File: config.mk
export PLATFORM = ihp-sg13g2
export DESIGN_NAME = gestor_digitos_vga_flat
export DESIGN_NICKNAME = d
export VERILOG_FILES = /design/src/rtl/gestor_digitos_vga_pkg.sv /design/src/rtl/gestor_digitos_vga_if.sv /design/src/rtl/gestor_digitos_vga_bcd_a_rom.sv /design/src/rtl/gestor_digitos_vga.sv /design/src/flat_wrapper.sv
export SDC_FILE = /design/constraint.sdc
export NUM_CORES = 1
export LEC_CHECK = 0
export BUFFER_PORTS_ARGS = -buffer_cell sg13g2_buf_2
export CORE_MARGIN = 22
export CORE_UTILIZATION = 38
export CTS_CLUSTER_SIZE = 7
export DETAILED_ROUTE_END_ITERATION = 8
export MAX_ROUTING_LAYER = Metal4
export PLACE_DENSITY_LB_ADDON = 0.15
export SLEW_MARGIN = 30
export SYNTH_ARGS = -nofsm -noshare
export SYNTH_HDL_FRONTEND = slang
export SYNTH_SLANG_ARGS = --single-unit
export TNS_END_PERCENT = 10
File: constraint.sdc
create_clock -name reloj -period 3.5 [get_ports reloj]
set_input_delay 0.35 -clock reloj [delete_from_list [all_inputs] [get_ports reloj]]
set_output_delay 0.35 -clock reloj [all_outputs]
set_load 0.005 [all_outputs]
File: src/rtl/gestor_digitos_vga_pkg.sv
// Shared constants for the VGA two-digit BCD field overlay: glyph codes and screen layout.
// Latency: none (constants, types and a helper function only).
// Backpressure: none.
//
// Contents: the ten digit glyph codes, the blank code, the per-field (row, tens column)
// table indexed 1..15, and the pipeline position record used between stages.
package gestor_digitos_vga_pkg;

    localparam int MAX_CAMPOS = 15;

    // Character ROM code for anything that is not a displayable digit.
    localparam logic [7:0] CODIGO_BLANCO = 8'h00;

    // Character ROM codes for digits 0..9. The ROM does not store the digits in order.
    localparam logic [7:0] CODIGO_DIGITO [0:9] = '{
        8'h0D, 8'h19, 8'h0E, 8'h18, 8'h0F,
        8'h17, 8'h10, 8'h16, 8'h11, 8'h15
    };

    // Screen placement of one field: character row and the column of its tens digit.
    // The units digit always sits one column to the right.
    typedef struct packed {
        logic [5:0] fila;
        logic [6:0] col;
    } ubicacion_t;

    // Entries 10..15 are a spare row for builds with more than nine fields.
    localparam ubicacion_t UBICACION [1:MAX_CAMPOS] = '{
        '{6'd13, 7'd10}, '{6'd13, 7'd13}, '{6'd13, 7'd16},
        '{6'd13, 7'd73}, '{6'd13, 7'd76}, '{6'd13, 7'd79},
        '{6'd15, 7'd37}, '{6'd15, 7'd43}, '{6'd15, 7'd52},
        '{6'd17, 7'd10}, '{6'd17, 7'd13}, '{6'd17, 7'd16},
        '{6'd17, 7'd19}, '{6'd17, 7'd22}, '{6'd17, 7'd25}
    };

    // Beam position captured by the first pipeline stage.
    typedef struct packed {
        logic [5:0] fila;
        logic [6:0] col;
        logic [2:0] linea;
    } posicion_t;

    function automatic logic es_bcd(input logic [3:0] nibble);
        return nibble <= 4'd9;
    endfunction

endpackage

File: src/rtl/gestor_digitos_vga_if.sv
// Bus between the host/scan logic and the digit manager: write port, edit select, beam position, ROM address.
// Latency: none (wires only); the manager answers a beam position two clocks later.
// Backpressure: none; writes are fire-and-forget strobes and the scan never stalls.
//
// Signals: RD (active-low write strobe), DIR_DATO (BCD pair), POSICION (target field),
// EDIT_CAMPO (field being edited, 0 = none), Qh/Qv (beam column/row),
// DIR_MEM/DIR_VALIDA (character ROM address and digit-present flag).
interface gestor_digitos_vga_if;

    logic        RD;
    logic [7:0]  DIR_DATO;
    logic [3:0]  POSICION;
    logic [3:0]  EDIT_CAMPO;
    logic [6:0]  Qh;
    logic [9:0]  Qv;
    logic [11:0] DIR_MEM;
    logic        DIR_VALIDA;

    // Host / video timing side.
    modport master (
        output RD, DIR_DATO, POSICION, EDIT_CAMPO, Qh, Qv,
        input  DIR_MEM, DIR_VALIDA
    );

    // Digit manager side.
    modport slave (
        input  RD, DIR_DATO, POSICION, EDIT_CAMPO, Qh, Qv,
        output DIR_MEM, DIR_VALIDA
    );

endinterface

File: src/rtl/gestor_digitos_vga_bcd_a_rom.sv
// Maps one BCD nibble to its character ROM glyph code; non-BCD values give the blank code.
// Latency: combinational.
// Backpressure: none.
//
// Ports: nibble (4-bit digit in), codigo (8-bit glyph code out).
module bcd_a_rom
    import gestor_digitos_vga_pkg::*;
(
    input  logic [3:0] nibble,
    output logic [7:0] codigo
);

    always_comb begin
        codigo = CODIGO_BLANCO;
        for (int d = 0; d < 10; d++) begin
            if (nibble == 4'(d)) begin
                codigo = CODIGO_DIGITO[d];
            end
        end
    end

endmodule

File: src/rtl/gestor_digitos_vga.sv
// Holds N two-digit BCD fields and turns the beam position into a character ROM address for them.
// Latency: 2 clocks from Qh/Qv to DIR_MEM/DIR_VALIDA; writes are visible to the next stage-2 decode.
// Backpressure: none; a write is taken on every edge with RD low, the scan pipeline never stalls.
//
// Ports: reloj (clock), resetM (async active-high reset), bus (slave modport of
// gestor_digitos_vga_if carrying the write port, edit select, beam position and ROM address).
module gestor_digitos_vga
    import gestor_digitos_vga_pkg::*;
#(
    parameter int N_CAMPOS       = 9,
    parameter int ANCHO_PARPADEO = 24
) (
    input  logic                 reloj,
    input  logic                 resetM,
    gestor_digitos_vga_if.slave  bus
);

    // Field storage, indexed by field number as seen on POSICION/EDIT_CAMPO.
    logic [3:0] decenas  [1:N_CAMPOS];
    logic [3:0] unidades [1:N_CAMPOS];

    logic [ANCHO_PARPADEO-1:0] parpadeo;

    posicion_t  etapa1;

    logic [3:0] campo_sel;     // field under the stage-1 position, 0 when none
    logic [3:0] nibble_sel;    // digit of that field under the beam
    logic [7:0] codigo;
    logic       oculto;
    logic       mostrar;

    logic [11:0] dir_mem_q;
    logic        dir_valida_q;

    // Qv[3] is the upper half of a 16-line character cell; the glyphs are only 8 lines tall.
    logic unused_qv3;
    assign unused_qv3 = bus.Qv[3];

    // ------------------------------------------------------------------
    // Field registers. Comparing POSICION against every legal index means
    // index 0 and indices past N_CAMPOS match nothing and are dropped.
    // ------------------------------------------------------------------
    always_ff @(posedge reloj or posedge resetM) begin
        if (resetM) begin
            for (int i = 1; i <= N_CAMPOS; i++) begin
                decenas[i]  <= 4'hF;
                unidades[i] <= 4'hF;
            end
        end else if (!bus.RD) begin
            for (int i = 1; i <= N_CAMPOS; i++) begin
                if (bus.POSICION == 4'(i)) begin
                    decenas[i]  <= bus.DIR_DATO[7:4];
                    unidades[i] <= bus.DIR_DATO[3:0];
                end
            end
        end
    end

    // ------------------------------------------------------------------
    // Free-running blink counter; its MSB gives a 50% duty blink.
    // ------------------------------------------------------------------
    always_ff @(posedge reloj or posedge resetM) begin
        if (resetM) begin
            parpadeo <= '0;
        end else begin
            parpadeo <= parpadeo + ANCHO_PARPADEO'(1);
        end
    end

    // ------------------------------------------------------------------
    // Stage 2 decode: find which field digit (if any) sits under the
    // registered beam position. The field registers are read before this
    // edge's write lands, so a same-cycle write shows up one cycle later.
    // ------------------------------------------------------------------
    always_comb begin
        campo_sel  = 4'd0;
        nibble_sel = 4'hF;
        for (int i = 1; i <= N_CAMPOS; i++) begin
            if (etapa1.fila == UBICACION[i].fila) begin
                if (etapa1.col == UBICACION[i].col) begin
                    campo_sel  = 4'(i);
                    nibble_sel = decenas[i];
                end else if (etapa1.col == UBICACION[i].col + 7'd1) begin
                    campo_sel  = 4'(i);
                    nibble_sel = unidades[i];
                end
            end
        end
    end

    // campo_sel never exceeds N_CAMPOS, so an out-of-range EDIT_CAMPO simply never matches.
    assign oculto  = parpadeo[ANCHO_PARPADEO-1] && (campo_sel != 4'd0)
                     && (campo_sel == bus.EDIT_CAMPO);
    assign mostrar = (campo_sel != 4'd0) && es_bcd(nibble_sel) && !oculto;

    bcd_a_rom u_bcd_a_rom (
        .nibble (nibble_sel),
        .codigo (codigo)
    );

    // ------------------------------------------------------------------
    // Pipeline registers. Anything not shown (no field, non-BCD nibble,
    // blink-off phase) drives a zero address rather than {blank, line}.
    // ------------------------------------------------------------------
    always_ff @(posedge reloj or posedge resetM) begin
        if (resetM) begin
            etapa1       <= '0;
            dir_mem_q    <= 12'h000;
            dir_valida_q <= 1'b0;
        end else begin
            etapa1       <= '{fila: bus.Qv[9:4], col: bus.Qh, linea: bus.Qv[2:0]};
            dir_valida_q <= mostrar;
            dir_mem_q    <= mostrar ? {codigo, 1'b0, etapa1.linea} : 12'h000;
        end
    end

    assign bus.DIR_MEM    = dir_mem_q;
    assign bus.DIR_VALIDA = dir_valida_q;

endmodule

File: src/flat_wrapper.sv
// flat-port wrapper written by rule: the top's interface ports become plain ports
module gestor_digitos_vga_flat import gestor_digitos_vga_pkg::*;
#(
    parameter int N_CAMPOS       = 9,
    parameter int ANCHO_PARPADEO = 24
)
  (reloj, resetM, bus_RD, bus_DIR_DATO, bus_POSICION, bus_EDIT_CAMPO, bus_Qh, bus_Qv, bus_DIR_MEM, bus_DIR_VALIDA);
  gestor_digitos_vga_if bus_i ();
  input  logic reloj;
  input  logic resetM;
  input wire logic [$bits(bus_i.RD)-1:0] bus_RD;
  input wire logic [$bits(bus_i.DIR_DATO)-1:0] bus_DIR_DATO;
  input wire logic [$bits(bus_i.POSICION)-1:0] bus_POSICION;
  input wire logic [$bits(bus_i.EDIT_CAMPO)-1:0] bus_EDIT_CAMPO;
  input wire logic [$bits(bus_i.Qh)-1:0] bus_Qh;
  input wire logic [$bits(bus_i.Qv)-1:0] bus_Qv;
  output wire logic [$bits(bus_i.DIR_MEM)-1:0] bus_DIR_MEM;
  output wire logic [$bits(bus_i.DIR_VALIDA)-1:0] bus_DIR_VALIDA;
  assign bus_i.RD = bus_RD;
  assign bus_i.DIR_DATO = bus_DIR_DATO;
  assign bus_i.POSICION = bus_POSICION;
  assign bus_i.EDIT_CAMPO = bus_EDIT_CAMPO;
  assign bus_i.Qh = bus_Qh;
  assign bus_i.Qv = bus_Qv;
  assign bus_DIR_MEM = bus_i.DIR_MEM;
  assign bus_DIR_VALIDA = bus_i.DIR_VALIDA;
  gestor_digitos_vga #(.N_CAMPOS(N_CAMPOS), .ANCHO_PARPADEO(ANCHO_PARPADEO)) u_core (.reloj(reloj), .resetM(resetM), .bus(bus_i));
endmodule
==> Yosys cells after proc, flatten, opt, wreduce, memory -nomap -nowiden <==
Cells that the tools add are included.
{ "word_totals": {"reg_bits": 125, "word_cells": 147, "output_inout_bits": 13} }
{ "classes": {"muxes": 65, "add_sub_neg": 1, "n_bitwise": 1, "eq_ne": 39, "order_cmp": 1, "reduce_logical": 16} }
{ "op_table": {"columns": ["operator", "n"], "rows": [
  ["$mux 4", 54],
  ["$mux 8", 9],
  ["$eq 7x6->1 const B", 6],
  ["$eq 7x7->1 const B", 6],
  ["$eq 4x3->1 const B", 8],
  ["$eq 7x4->1 const B", 4],
  ["$add 24x1->24 const B", 1],
  ["$reduce_and 2->1", 9],
  ["$eq 4x2->1 const B", 4],
  ["$eq 4x4->1 const B", 4],
  ["$eq 7x5->1 const B", 2],
  ["$eq 6x4->1 const B", 2],
  ["$mux 12", 1],
  ["$eq 4x1->1 const B", 2],
  ["$eq 4x4->1", 1],
  ["$le 4x4->1 const B", 1],
  ["$logic_and 1x1->1", 4],
  ["$logic_not 4->1", 1],
  ["$reduce_bool 4->1", 1],
  ["$logic_not 1->1", 1],
  ["$mux 1", 1],
  ["$not 1->1", 1]
]} }

==> Longest topological paths before layout <==
Gate-level depths: netlist of the first run.
{ "depth": {"depth_word": 40, "depth_mapped": 12, "mapped_depth_nobuf": 9} }

==> Hierarchy <==
Synthesis of the first run repeated with hierarchy kept, for this count alone.
{ "hier_totals": {"hier_cells": 700, "area_unflattened_um2": 11555.2} }
{ "modules_own_cells": {"columns": ["mod", "instances", "cells_each", "area_each_um2", "seq_area_each_um2"], "rows": [
  ["gestor_digitos_vga", 1, 681, 11384.7, 6074.6],
  ["bcd_a_rom", 1, 19, 170.6, 0.0]
]} }

==> Worst setup path after synthesis of the first run <==
No wires, ideal clock.
{ "synth_timing": {"kind": "register -> register", "from": "register u_core.parpadeo[0]", "to": "register u_core.parpadeo[23]", "synth_period_minus_slack_ns": 1.797, "required_time_ns": 3.378, "setup_slack_ns": 1.703, "path_stages_with_launch": 12, "arrival_ns": 1.675, "setup_ns": 0.122, "cell_sequence": "dfrbpq_1 > and4_2 > and3_2 > and3_2 > and3_1 > buf_4 > and4_2 > and3_2 > and2_2 > buf_8 > nand4_1 > xnor2_1"} }
{ "synth_via": {"elab_chain_cells": 1} }
{ "synth_lines": {"columns": ["element", "line_no", "text"], "rows": [
  ["start, declared", "gestor_digitos_vga.sv:22", "logic [ANCHO_PARPADEO-1:0] parpadeo;"],
  ["start signal, assigned", "gestor_digitos_vga.sv:66", "parpadeo <= parpadeo + ANCHO_PARPADEO'(1);"],
  ["$add 24x1->24", "gestor_digitos_vga.sv:66", null]
]} }
No other way between the ends.
A chain may end at the register's enable or synchronous reset.

==> Worst setup path after layout of the first run <==
{ "layout_timing": {"from": "register u_core.etapa1[3] (netlist bit)", "to": "register u_core.dir_mem_q[6], in the netlist u_core.bus.DIR_MEM[6]"} }
{ "layout_via": {"elab_chain_cells": 40, "word_cells_on_any_way": 101, "classes_between": "1 x order compare; 28 x eq/ne; 65 x mux; 7 x reduce/logical"} }
{ "layout_lines": {"columns": ["element", "line_no", "text"], "rows": [
  ["start, declared", "gestor_digitos_vga.sv:24", "posicion_t etapa1;"],
  ["start signal, assigned", "gestor_digitos_vga.sv:111", "etapa1 <= '{fila: bus.Qv[9:4], col: bus.Qh, linea: bus.Qv[2:0]};"],
  ["$eq 7x4->1", "gestor_digitos_vga.sv:83", "end else if (etapa1.col == UBICACION[i].col + 7'd1) begin"],
  ["$mux 4", "gestor_digitos_vga.sv:83", null],
  ["$mux 4", "gestor_digitos_vga.sv:80", "if (etapa1.col == UBICACION[i].col) begin"],
  ["$mux 4", "gestor_digitos_vga.sv:79", "if (etapa1.fila == UBICACION[i].fila) begin"],
  ["$mux 4", "gestor_digitos_vga.sv:83", null],
  ["$mux 4", "gestor_digitos_vga.sv:80", null],
  ["$mux 4", "gestor_digitos_vga.sv:79", null],
  ["$mux 4", "gestor_digitos_vga.sv:83", null],
  ["[16 not listed]", null, null],
  ["$mux 4", "gestor_digitos_vga.sv:79", null],
  ["$mux 4", "gestor_digitos_vga.sv:83", null],
  ["$mux 4", "gestor_digitos_vga.sv:80", null],
  ["$mux 4", "gestor_digitos_vga.sv:79", null],
  ["$logic_not 4->1", "gestor_digitos_vga_bcd_a_rom.sv:16", "if (nibble == 4'(d)) begin"],
  ["$mux 4", "gestor_digitos_vga_bcd_a_rom.sv:16", null],
  ["$mux 8 (9 in series)", "gestor_digitos_vga_bcd_a_rom.sv:16", null],
  ["$mux 12 *", "gestor_digitos_vga.sv:113", "dir_mem_q <= mostrar ? {codigo, 1'b0, etapa1.linea} : 12'h000;"],
  ["end signal, assigned", "gestor_digitos_vga.sv:113", null],
  ["end, declared", "gestor_digitos_vga.sv:32", "logic [11:0] dir_mem_q;"]
]} }
Mark *: on every way between the ends. The rest lies on a longest branch, timed or not.

==> flow_summary.json, run 1 <==
{
  "tapCellCount": 0,
  "maxSlewHeadroom": 0.783,
  "reg2reg_depth": 12,
  "path_class": "flip-flop to flip-flop",
  "io_buffers": 43,
  "clkTransAtPathRegs_ns": 0.03,
  "holdPathStages": 1,
  "areaGrowthSynthToFinish_pct": 16.4,
  "grt_max_degree": 17,
  "via_count": 5088,
  "post-dp-hpwl_um": 17600,
  "fin_cells": 783,
  "wirelength_um": 23000,
  "firstDrtPassIters": 4,
  "ys_types": 38,
  "fp.coreArea_mm2": 0.0293,
  "layout_common_cells": "121 x dfrbpq_1, 101 x nand2_1, 97 x o21ai_1, 63 x buf_1, 44 x buf_2",
  "rows": 45,
  "violations": "fanout limit",
  "metal2Wirelength_um": 10700,
  "grt_pass1_wl_um": 36200,
  "timing.rr.start": "u_core.etapa1[3]",
  "ant_nets": 0,
  "finalHoldViolations": 0,
  "status": "complete, but fails checks",
  "clockBufferDepth": 3,
  "period_share": 0.657,
  "nNetsFinal": 814,
  "drcViolationCount": 0,
  "metal4_length_um": 584,
  "grt_pass1_vias": 5461,
  "die_h_um": 217,
  "drive_above_1_share": 0.148,
  "cts_sinks": 121,
  "die_w_um": 217,
  "post_drt_via_cell_ratio": 6.50,
  "diodes": 0,
  "min_path_type": "primary input to flip-flop",
  "cts_max_level": 5,
  "end_kind": "flip-flop",
  "grt_use_total": 0.0922,
  "root_buffer": "buf_8",
  "path_max_fanout": 8,
  "r2r-end": "u_core.bus.DIR_MEM[6]",
  "worst-r2r-setup-slack_ns": 1.20,
  "final_common_cell": "dfrbpq_1",
  "ctsResizeCount": 0,
  "ys_ff_latch": 121,
  "dp.cells": 727,
  "final-max-slew-violation-count": 0,
  "drv_fanout": 1,
  "die_area_mm2": 0.0470,
  "wl_metal3_um": 11700,
  "drtIter0Drc": 194,
  "cap_violations": 0,
  "finalSetupViolCount": 0,
  "cts_tree": "done",
  "top_layer": "Metal4",
  "period_minus_slack_ns": 2.30,
  "holdCritStartpoint": "bus_Qh[3]",
  "routabilityCongestion": 0.651,
  "numCtsBuffers": 49,
  "yosysSeqAreaShare": 0.522,
  "utilization": 0.451,
  "grt-ovfl-total": 0,
  "cts_hold_buf": 0,
  "wire_per_inst_um": 29.4,
  "antenna_found_initial": 0,
  "ys.flop_type": "dfrbpq_1",
  "min_to": "u_core.etapa1[6]",
  "worstSkewPairLatency_ns": 0.37,
  "fin_skew_ns": 0.00769,
  "worst_slew_pin_slew_ns": 0.544,
  "fmax_mhz": 435,
  "synthCells": 673,
  "initial_core_util": 0.387,
  "rsz0062_at_grt": "false",
  "post-cts-setup-buffer-count": 0,
  "required_ns": 3.73,
  "p_leak_nw": 1090,
  "ios": 49,
  "crit_start": "u_core.etapa1[3]",
  "peakVddDrop_mv": 7.89,
  "syn_avg_cell_area_um2": 16.9,
  "netlist_area_mm2": 0.0114,
  "fin_tns_setup_ns": 0,
  "yosysWarningCount": 1,
  "power.density_mw_per_mm2": 324,
  "critPathLaunchType": "flip-flop",
  "worstPathArrival_ns": 2.53
}
-- worst max-delay path, stage by stage, from the launching register on --
cell,delay [ns]
dfrbpq_1,0.26
buf_1,0.20
buf_2,0.16
buf_1,0.18
mux2_1,0.23
and4_1,0.12
a221oi_1,0.09
a21o_1,0.13
nand4_1,0.15
o21ai_1,0.26
nand4_1,0.16
mux2_1,0.14
a21oi_1,0.08
-- synth_stat cells, types with 7 or more instances --
library cell	number	area (um^2)
or3_1	7	88.9
inv_1	24	131
buf_1	37	269
a21o_1	14	178
nor3_1	15	136
xnor2_1	17	247
dfrbpq_1	121	5930
mux2_1	10	181
nor2b_1	13	118
a22oi_1	13	141
xor2_1	11	160
a221oi_1	17	247
o21ai_1	97	880
nor2_1	26	189
buf_2	7	63.5
and2_1	11	99.8
nand2_1	101	733
nand3_1	26	236
nand3b_1	10	127
nand2b_1	23	209
a21oi_1	14	127
-- where the power goes --
group | internal (W) | total, W | switching, W
Sequential | 0.00209 | 0.00216 | 0.0000700
Clock | 0.00136 | 0.00189 | 0.000527
Combinational | 0.0000942 | 0.000237 | 0.000143
-- sequential cells by signal (all words and copies together) (netlist names) --
signal,flops
u_core.bus.DIR_MEM,8
u_core.bus.DIR_VALIDA,1
u_core.unidades,36
u_core.etapa1,16
u_core.decenas,36
u_core.parpadeo,24
-- worst max path at each step --
stage,to
2_1_floorplan,u_core.bus.DIR_MEM[0]
3_3_place_gp,u_core.bus.DIR_MEM[6]
3_5_place_dp,u_core.bus.DIR_MEM[6]
4_1_cts,u_core.bus.DIR_MEM[6]
5_1_grt,u_core.bus.DIR_MEM[6]
6_report,u_core.bus.DIR_MEM[6]
-- layout make-up --
cell class | instances | area [um^2]
Clock inverter | 7 | 38.1
Tie cell | 4 | 29.0
Fill cell | 1747 | 16100
Clock buffer | 49 | 1500
Timing Repair Buffer | 107 | 856
Sequential cell | 121 | 5930
Inverter | 24 | 131
Multi-Input combinational cell | 471 | 4720
-- through the flow --
step                setup WS, ns  hold slack [ns]  total power (W)  area [um^2]
CTS                         1.18           0.0186          0.00430        13200
detailed placement          1.24            0.256          0.00241        11700
global route                1.01           0.0220          0.00442        13200
global placement            1.23            0.255          0.00240        11700
floorplan                  0.870            0.245          0.00232        11400
finish                      1.20           0.0683          0.00428        13200
-- kinds of logic (layout without fill, tap and decap cells) --
group / count (synthesis) / after routing / synth area share
muxes: 10 / 10 / 0.0160
and+or+nand+nor: 274 / 274 / 0.221
AOI/OAI and AO/OA: 159 / 159 / 0.144
other: 1 / 4 / 0.000639
xor gates and xnor gates: 28 / 28 / 0.0358
buffers and inverters: 80 / 187 / 0.0609
DFF: 121 / 121 / 0.522
-- layer usage --
layer / track usage / up-vias
Metal3: 0.122 / 84
Metal2: 0.146 / 2392
Metal1: - / 2612
Metal5: - / -
Metal4: 0.000561 / 0
(Power assumes the default switching activity.)
==> run 2: changes to the inputs <==
==> constraint.sdc (replaced) <==
create_clock -name reloj -period 2.2 [get_ports reloj]
set_input_delay 0.22 -clock reloj [delete_from_list [all_inputs] [get_ports reloj]]
set_output_delay 0.22 -clock reloj [all_outputs]
set_load 0.005 [all_outputs]
==> run 2 against run 1 <==
Against the previous run:
- the run still ends with fanout limit unresolved
- final area is 3.7% higher
- wire length up 2.2%
- fmax is 16% higher
- hold slack got worse by 0.055 ns
- register-to-register slack worse by 0.99 ns
- non-clock buffer count up 34
- sequential share of layout area fell by 1.6 points
- first-iteration DRC count rose by 14%
- combinational power up 71%
- critical endpoint unchanged
- largest cell class unchanged
- largest power group unchanged
==> flow_summary.json, run 2 (synthesis gave the netlist of run 1 again) <==
{
  "status": "complete, but fails checks",
  "violations": "fanout limit",
  "grt_pass1_vias": 5574,
  "die_area_mm2": 0.0470,
  "busiest_layer": "Metal2",
  "critPathLaunchType": "flip-flop",
  "finalHoldViolations": 0,
  "path_class": "flip-flop to flip-flop",
  "hold-worst-slack_ns": 0.0137,
  "finalSetupViolCount": 0,
  "crit_start": "u_core.etapa1[5]",
  "cts_max_level": 5,
  "fmax_mhz": 504,
  "grt_use_total": 0.0951,
  "areaGrowthSynthToFinish_pct": 20.7,
  "end_kind": "flip-flop",
  "ios": 49,
  "cts_sinks": 121,
  "wire_per_inst_um": 28.8,
  "drcViolationCount": 0,
  "via_count": 5279,
  "period_minus_slack_ns": 1.99,
  "ctsResizeCount": 0,
  "reg2reg_depth": 10,
  "metal2_usage": 0.153,
  "grt_max_degree": 17,
  "die_w_um": 217,
  "worst-r2r-setup-slack_ns": 0.21,
  "rsz0062_at_grt": "false",
  "fp.coreArea_mm2": 0.0293,
  "r2r-end": "u_core.bus.DIR_MEM[6]",
  "worst_slew_pin_slew_ns": 0.417,
  "clockBufferDepth": 3,
  "die_h_um": 217,
  "firstDrtPassIters": 5,
  "final_common_cell": "dfrbpq_1",
  "grt_pass1_wl_um": 37300,
  "power.density_mw_per_mm2": 501,
  "critPathCapture": "u_core.bus.DIR_MEM[6]",
  "timing.rr.start": "u_core.etapa1[5]",
  "nNetsFinal": 848,
  "peakVddDrop_mv": 7.52,
  "fin_cells": 817,
  "rows": 45,
  "path_max_fanout": 8,
  "root_buffer": "buf_8",
  "post-dp-hpwl_um": 17700,
  "use_metal4": 0,
  "wirelength_um": 23500,
  "ant_nets": 0,
  "tapCellCount": 0,
  "drv_fanout": 1,
  "numCtsBuffers": 49,
  "cts_tree": "done",
  "p_leak_nw": 1070,
  "io_buffers": 43,
  "drtIter0Drc": 221,
  "final-max-slew-violation-count": 0,
  "period_share": 0.903,
  "diodes": 0,
  "min_path_type": "primary input to flip-flop",
  "grt-ovfl-total": 0,
  "initial_core_util": 0.387,
  "dp.cells": 740,
  "drive_above_1_share": 0.152,
  "fin_skew_ns": 0.0179,
  "layout_common_cells": "121 x dfrbpq_1, 101 x nand2_1, 97 x o21ai_1, 69 x buf_1, 48 x buf_2",
  "post_drt_via_cell_ratio": 6.46,
  "reg.largest.list": "u_core.decenas (36), u_core.unidades (36), u_core.parpadeo (24)",
  "worstSkewPairLatency_ns": 0.38,
  "use_metal3": 0.123,
  "required_ns": 2.45,
  "maxSlewHeadroom": 0.834,
  "fin_tns_setup_ns": 0,
  "clkTransAtPathRegs_ns": 0.02,
  "cap_violations": 0,
  "antenna_found_initial": 0,
  "worstPathArrival_ns": 2.24,
  "routabilityCongestion": 0.652
}
==> run 2: cell count changes in the layout (fill, tap and decap cells not counted) <==
cell	delta
dlygate4sd3_1	+21
buf_1	+6
buf_2	+4
buf_8	+2
buf_4	+1
inv_1	-1
inv_2	+1
==> run 2: timing repair <==
action | 4_1_cts | 5_1_grt
setup buffers | 0 | 0
hold buffers | 21 | 0
hold endpoints to repair | 21 | 0
==> run 2: worst min path at each step <==
stage,from,endpoint,cells after the start,slack [ns]
after global placement,u_core.etapa1[0],u_core.bus.DIR_MEM[0],2,0.26
after floorplan,u_core.etapa1[0],u_core.bus.DIR_MEM[0],2,0.24
after CTS,bus_DIR_DATO[7],u_core.decenas[27],2,0.002
after detailed placement,u_core.etapa1[2],u_core.bus.DIR_MEM[2],2,0.26
after global routing,bus_DIR_DATO[7],u_core.decenas[27],2,0.00004
final,bus_DIR_DATO[7],u_core.decenas[27],2,0.01
==> run 2: worst max-delay path: stages, from the launching register on <==
cell and delay, ns:
dfrbpq_1 0.27, buf_2 0.17, nand3b_1 0.23, nor4_2 0.27, buf_1 0.20, o21ai_1 0.09
nand3_1 0.06, nand3_1 0.22, a21o_1 0.17, mux2_1 0.12, a21oi_1 0.07
==> run 2: layout make-up <==
cell class	instances	area [um^2]
timing repair buffer	141	1340
sequential	121	5930
tie	4	29.0
inverter	24	132
fill	1727	15600
multi-input combinational	471	4720
clock inverter	7	38.1
clock buffer	49	1500
==> run 2: layer usage <==
metal	wire, um	vias up
Metal5	0	-
Metal4	378	0
Metal3	12100	79
Metal2	11000	2509
Metal1	-	2691
==> run 2: report_power, final <==
group | total [W] | switching [W] | internal (W)
combinational | 0.000405 | 0.000231 | 0.000175
sequential | 0.00344 | 0.000118 | 0.00332
clock | 0.00302 | 0.000855 | 0.00216
==> run 2: through the flow <==
step / total power (W) / area (um^2) / setup WS (ns) / util
2_1_floorplan: 0.00369 / 11400 / 0.403 / -
3_3_place_gp: 0.00382 / 11800 / 0.273 / 0.403
3_5_place_dp: 0.00384 / 11800 / 0.253 / 0.403
4_1_cts: 0.00689 / 13700 / 0.255 / 0.467
5_1_grt: 0.00709 / 13700 / 0.0703 / 0.467
6_report: 0.00686 / 13700 / 0.214 / 0.467
==> run 3: changes to the inputs <==
--- a/config.mk
+++ b/config.mk
@@ -7,11 +7,13 @@
 export LEC_CHECK = 0
 export BUFFER_PORTS_ARGS = -buffer_cell sg13g2_buf_2
 export CORE_MARGIN = 22
-export CORE_UTILIZATION = 38
+export CORE_UTILIZATION = 25
 export CTS_CLUSTER_SIZE = 7
 export DETAILED_ROUTE_END_ITERATION = 8
+export GPL_TIMING_DRIVEN = 0
 export MAX_ROUTING_LAYER = Metal4
 export PLACE_DENSITY_LB_ADDON = 0.15
+export SETUP_SLACK_MARGIN = 0.2
 export SLEW_MARGIN = 30
 export SYNTH_ARGS = -nofsm -noshare
 export SYNTH_HDL_FRONTEND = slang
==> run 3 against run 2 <==
Against the previous run:
- the flow still finishes with violations (fanout limit)
- total power is 0.98% higher
- largest power group unchanged
- count of clock-buffer cells in the layout did not move
- clock power barely moved
- critical path depth rose by 4
- critical endpoint unchanged
- largest cell class unchanged
- die area rose by 41%
==> flow_summary.json, run 3 (synthesis gave the netlist of run 1 again) <==
{
  "status": "complete, but fails checks",
  "antenna_found_initial": 0,
  "drive_above_1_share": 0.189,
  "tapCellCount": 0,
  "maxSlewHeadroom": 0.864,
  "routabilityCongestion": 0.631,
  "drcViolationCount": 0,
  "die_h_um": 257,
  "fmax_mhz": 514,
  "violations": "fanout limit",
  "final_critical_path_setup_slack_ns": 0.253,
  "grt_max_degree": 17,
  "areaGrowthSynthToFinish_pct": 26.8,
  "final-max-slew-violation-count": 0,
  "nNetsFinal": 893,
  "final_common_cell": "dfrbpq_1",
  "cts_max_level": 5,
  "peakVddDrop_mv": 19.4,
  "grt_use_total": 0.0827,
  "clkTransAtPathRegs_ns": 0.03,
  "period_share": 0.885,
  "reg.largest.list": "u_core.decenas (36), u_core.unidades (36), u_core.parpadeo (24)",
  "ios": 49,
  "path_max_fanout": 8,
  "period_minus_slack_ns": 1.95,
  "drv_fanout": 1,
  "worstSkewPairLatency_ns": 0.37,
  "fp.coreArea_mm2": 0.0450,
  "root_buffer": "buf_8",
  "numCtsBuffers": 49,
  "cts_sinks": 121,
  "die_area_mm2": 0.0661,
  "cts_tree": "done",
  "finalSetupViolCount": 0,
  "path_class": "flip-flop to flip-flop",
  "layout_common_cells": "119 x dfrbpq_1, 101 x nand2_1, 97 x o21ai_1, 92 x buf_1, 52 x buf_2",
  "rsz0062_at_grt": "true",
  "wire_per_inst_um": 34.1,
  "rows": 56,
  "drtIter0Drc": 264,
  "finalHoldViolations": 0,
  "grt_pass1_wl_um": 43700,
  "end_kind": "flip-flop",
  "dpl_cell_area_mm2": 0.0121,
  "fin_skew_ns": 0.0139,
  "via_count": 5516,
  "die_w_um": 257,
  "grt_pass1_vias": 5890,
  "hold-worst-slack_ns": 0.0862,
  "initial_core_util": 0.252,
  "post_drt_via_cell_ratio": 6.40,
  "worst_slew_pin_slew_ns": 0.342,
  "cap_violations": 0,
  "required_ns": 2.45,
  "p_leak_nw": 2010,
  "io_buffers": 34,
  "pre_cts_ws_ns": -0.410,
  "power.density_mw_per_mm2": 481,
  "ant_nets": 0,
  "firstDrtPassIters": 4,
  "critPathLaunchType": "flip-flop",
  "min_path_type": "primary input to flip-flop",
  "wirelength_um": 29400,
  "fin_cells": 862,
  "grt-ovfl-total": 0,
  "clockBufferDepth": 3,
  "post-dp-hpwl_um": 22600,
  "diodes": 0,
  "dp.cells": 765,
  "worstPathArrival_ns": 2.19,
  "final_area_mm2": 0.0144
}
==> run 3: cell types whose count changed in the layout (fill, tap and decap cells not counted), sizes merged <==
cell,change
buf,+50
dlygate4sd3,-5
==> run 3: where the power goes <==
part           internal (W)  switching [W]
clock               0.00216       0.000867
combinational      0.000203       0.000262
sequential          0.00332       0.000114
==> run 3: worst max-delay path, stage by stage, from the launching register on <==
cell and delay [ns]:
dfrbpq_1 0.18, buf_8 0.08, buf_2 0.11, or3_1 0.19
nor3_2 0.12, buf_2 0.11, buf_4 0.11, a22oi_1 0.07
a221oi_1 0.22, o21ai_1 0.15, buf_2 0.11, a21oi_2 0.09
nand3_1 0.10, mux2_1 0.13, a21oi_1 0.07
==> run 3: repair_timing <==
item                                    in CTS  in global routing
endpoints found under the setup margin       9                 10
setup buffers                               10                 15
endpoints found under the hold margin       16                  0
resized for setup                           17                 36
hold buffers                                16                  0
pin swaps                                    8                 18
==> run 3: area by class of cell <==
| class | instances | area [um^2] |
|---|---|---|
| Buffer | 56 | 619 |
| Clock buffer | 49 | 1500 |
| Clock inverter | 7 | 38.1 |
| Fill cell | 2982 | 30600 |
| Inverter | 24 | 132 |
| Multi-Input combinational cell | 471 | 4790 |
| Sequential cell | 121 | 5930 |
| Tie cell | 4 | 29.0 |
| Timing Repair Buffer | 130 | 1350 |
==> run 3: worst paths after layout <==
check	depth (start not counted)	end	slack, ns	from
worst min-delay path	2	u_core.unidades[0]	0.09	bus_DIR_DATO[0]
worst max register to register	14	u_core.bus.DIR_MEM[6]	0.25	u_core.etapa1[8]
worst max-delay path	14	u_core.bus.DIR_MEM[6]	0.25	u_core.etapa1[8]
max in group asynchronous	7	u_core.unidades[11]	1.04	resetM
worst min register to register	1	u_core.parpadeo[0]	0.27	u_core.parpadeo[0]
min in group asynchronous	4	u_core.unidades[31]	0.46	resetM
==> run 3: per-layer routing <==
layer,global-route usage,vias up,routed length [um]
Metal5,-,-,0
Metal2,0.132,2618,14000
Metal4,0.00166,0,694
Metal1,-,2787,-
Metal3,0.108,111,14700
==> run 3: metrics by stage <==
stage | power [W] | setup TNS (ns) | util
final | 0.00693 | 0 | 0.320
after global routing | 0.00718 | 0 | 0.320
after CTS | 0.00696 | 0 | 0.312
after detailed placement | 0.00387 | -2.70 | 0.268
after global placement | 0.00384 | 0 | 0.260
after floorplan | 0.00369 | 0 | -
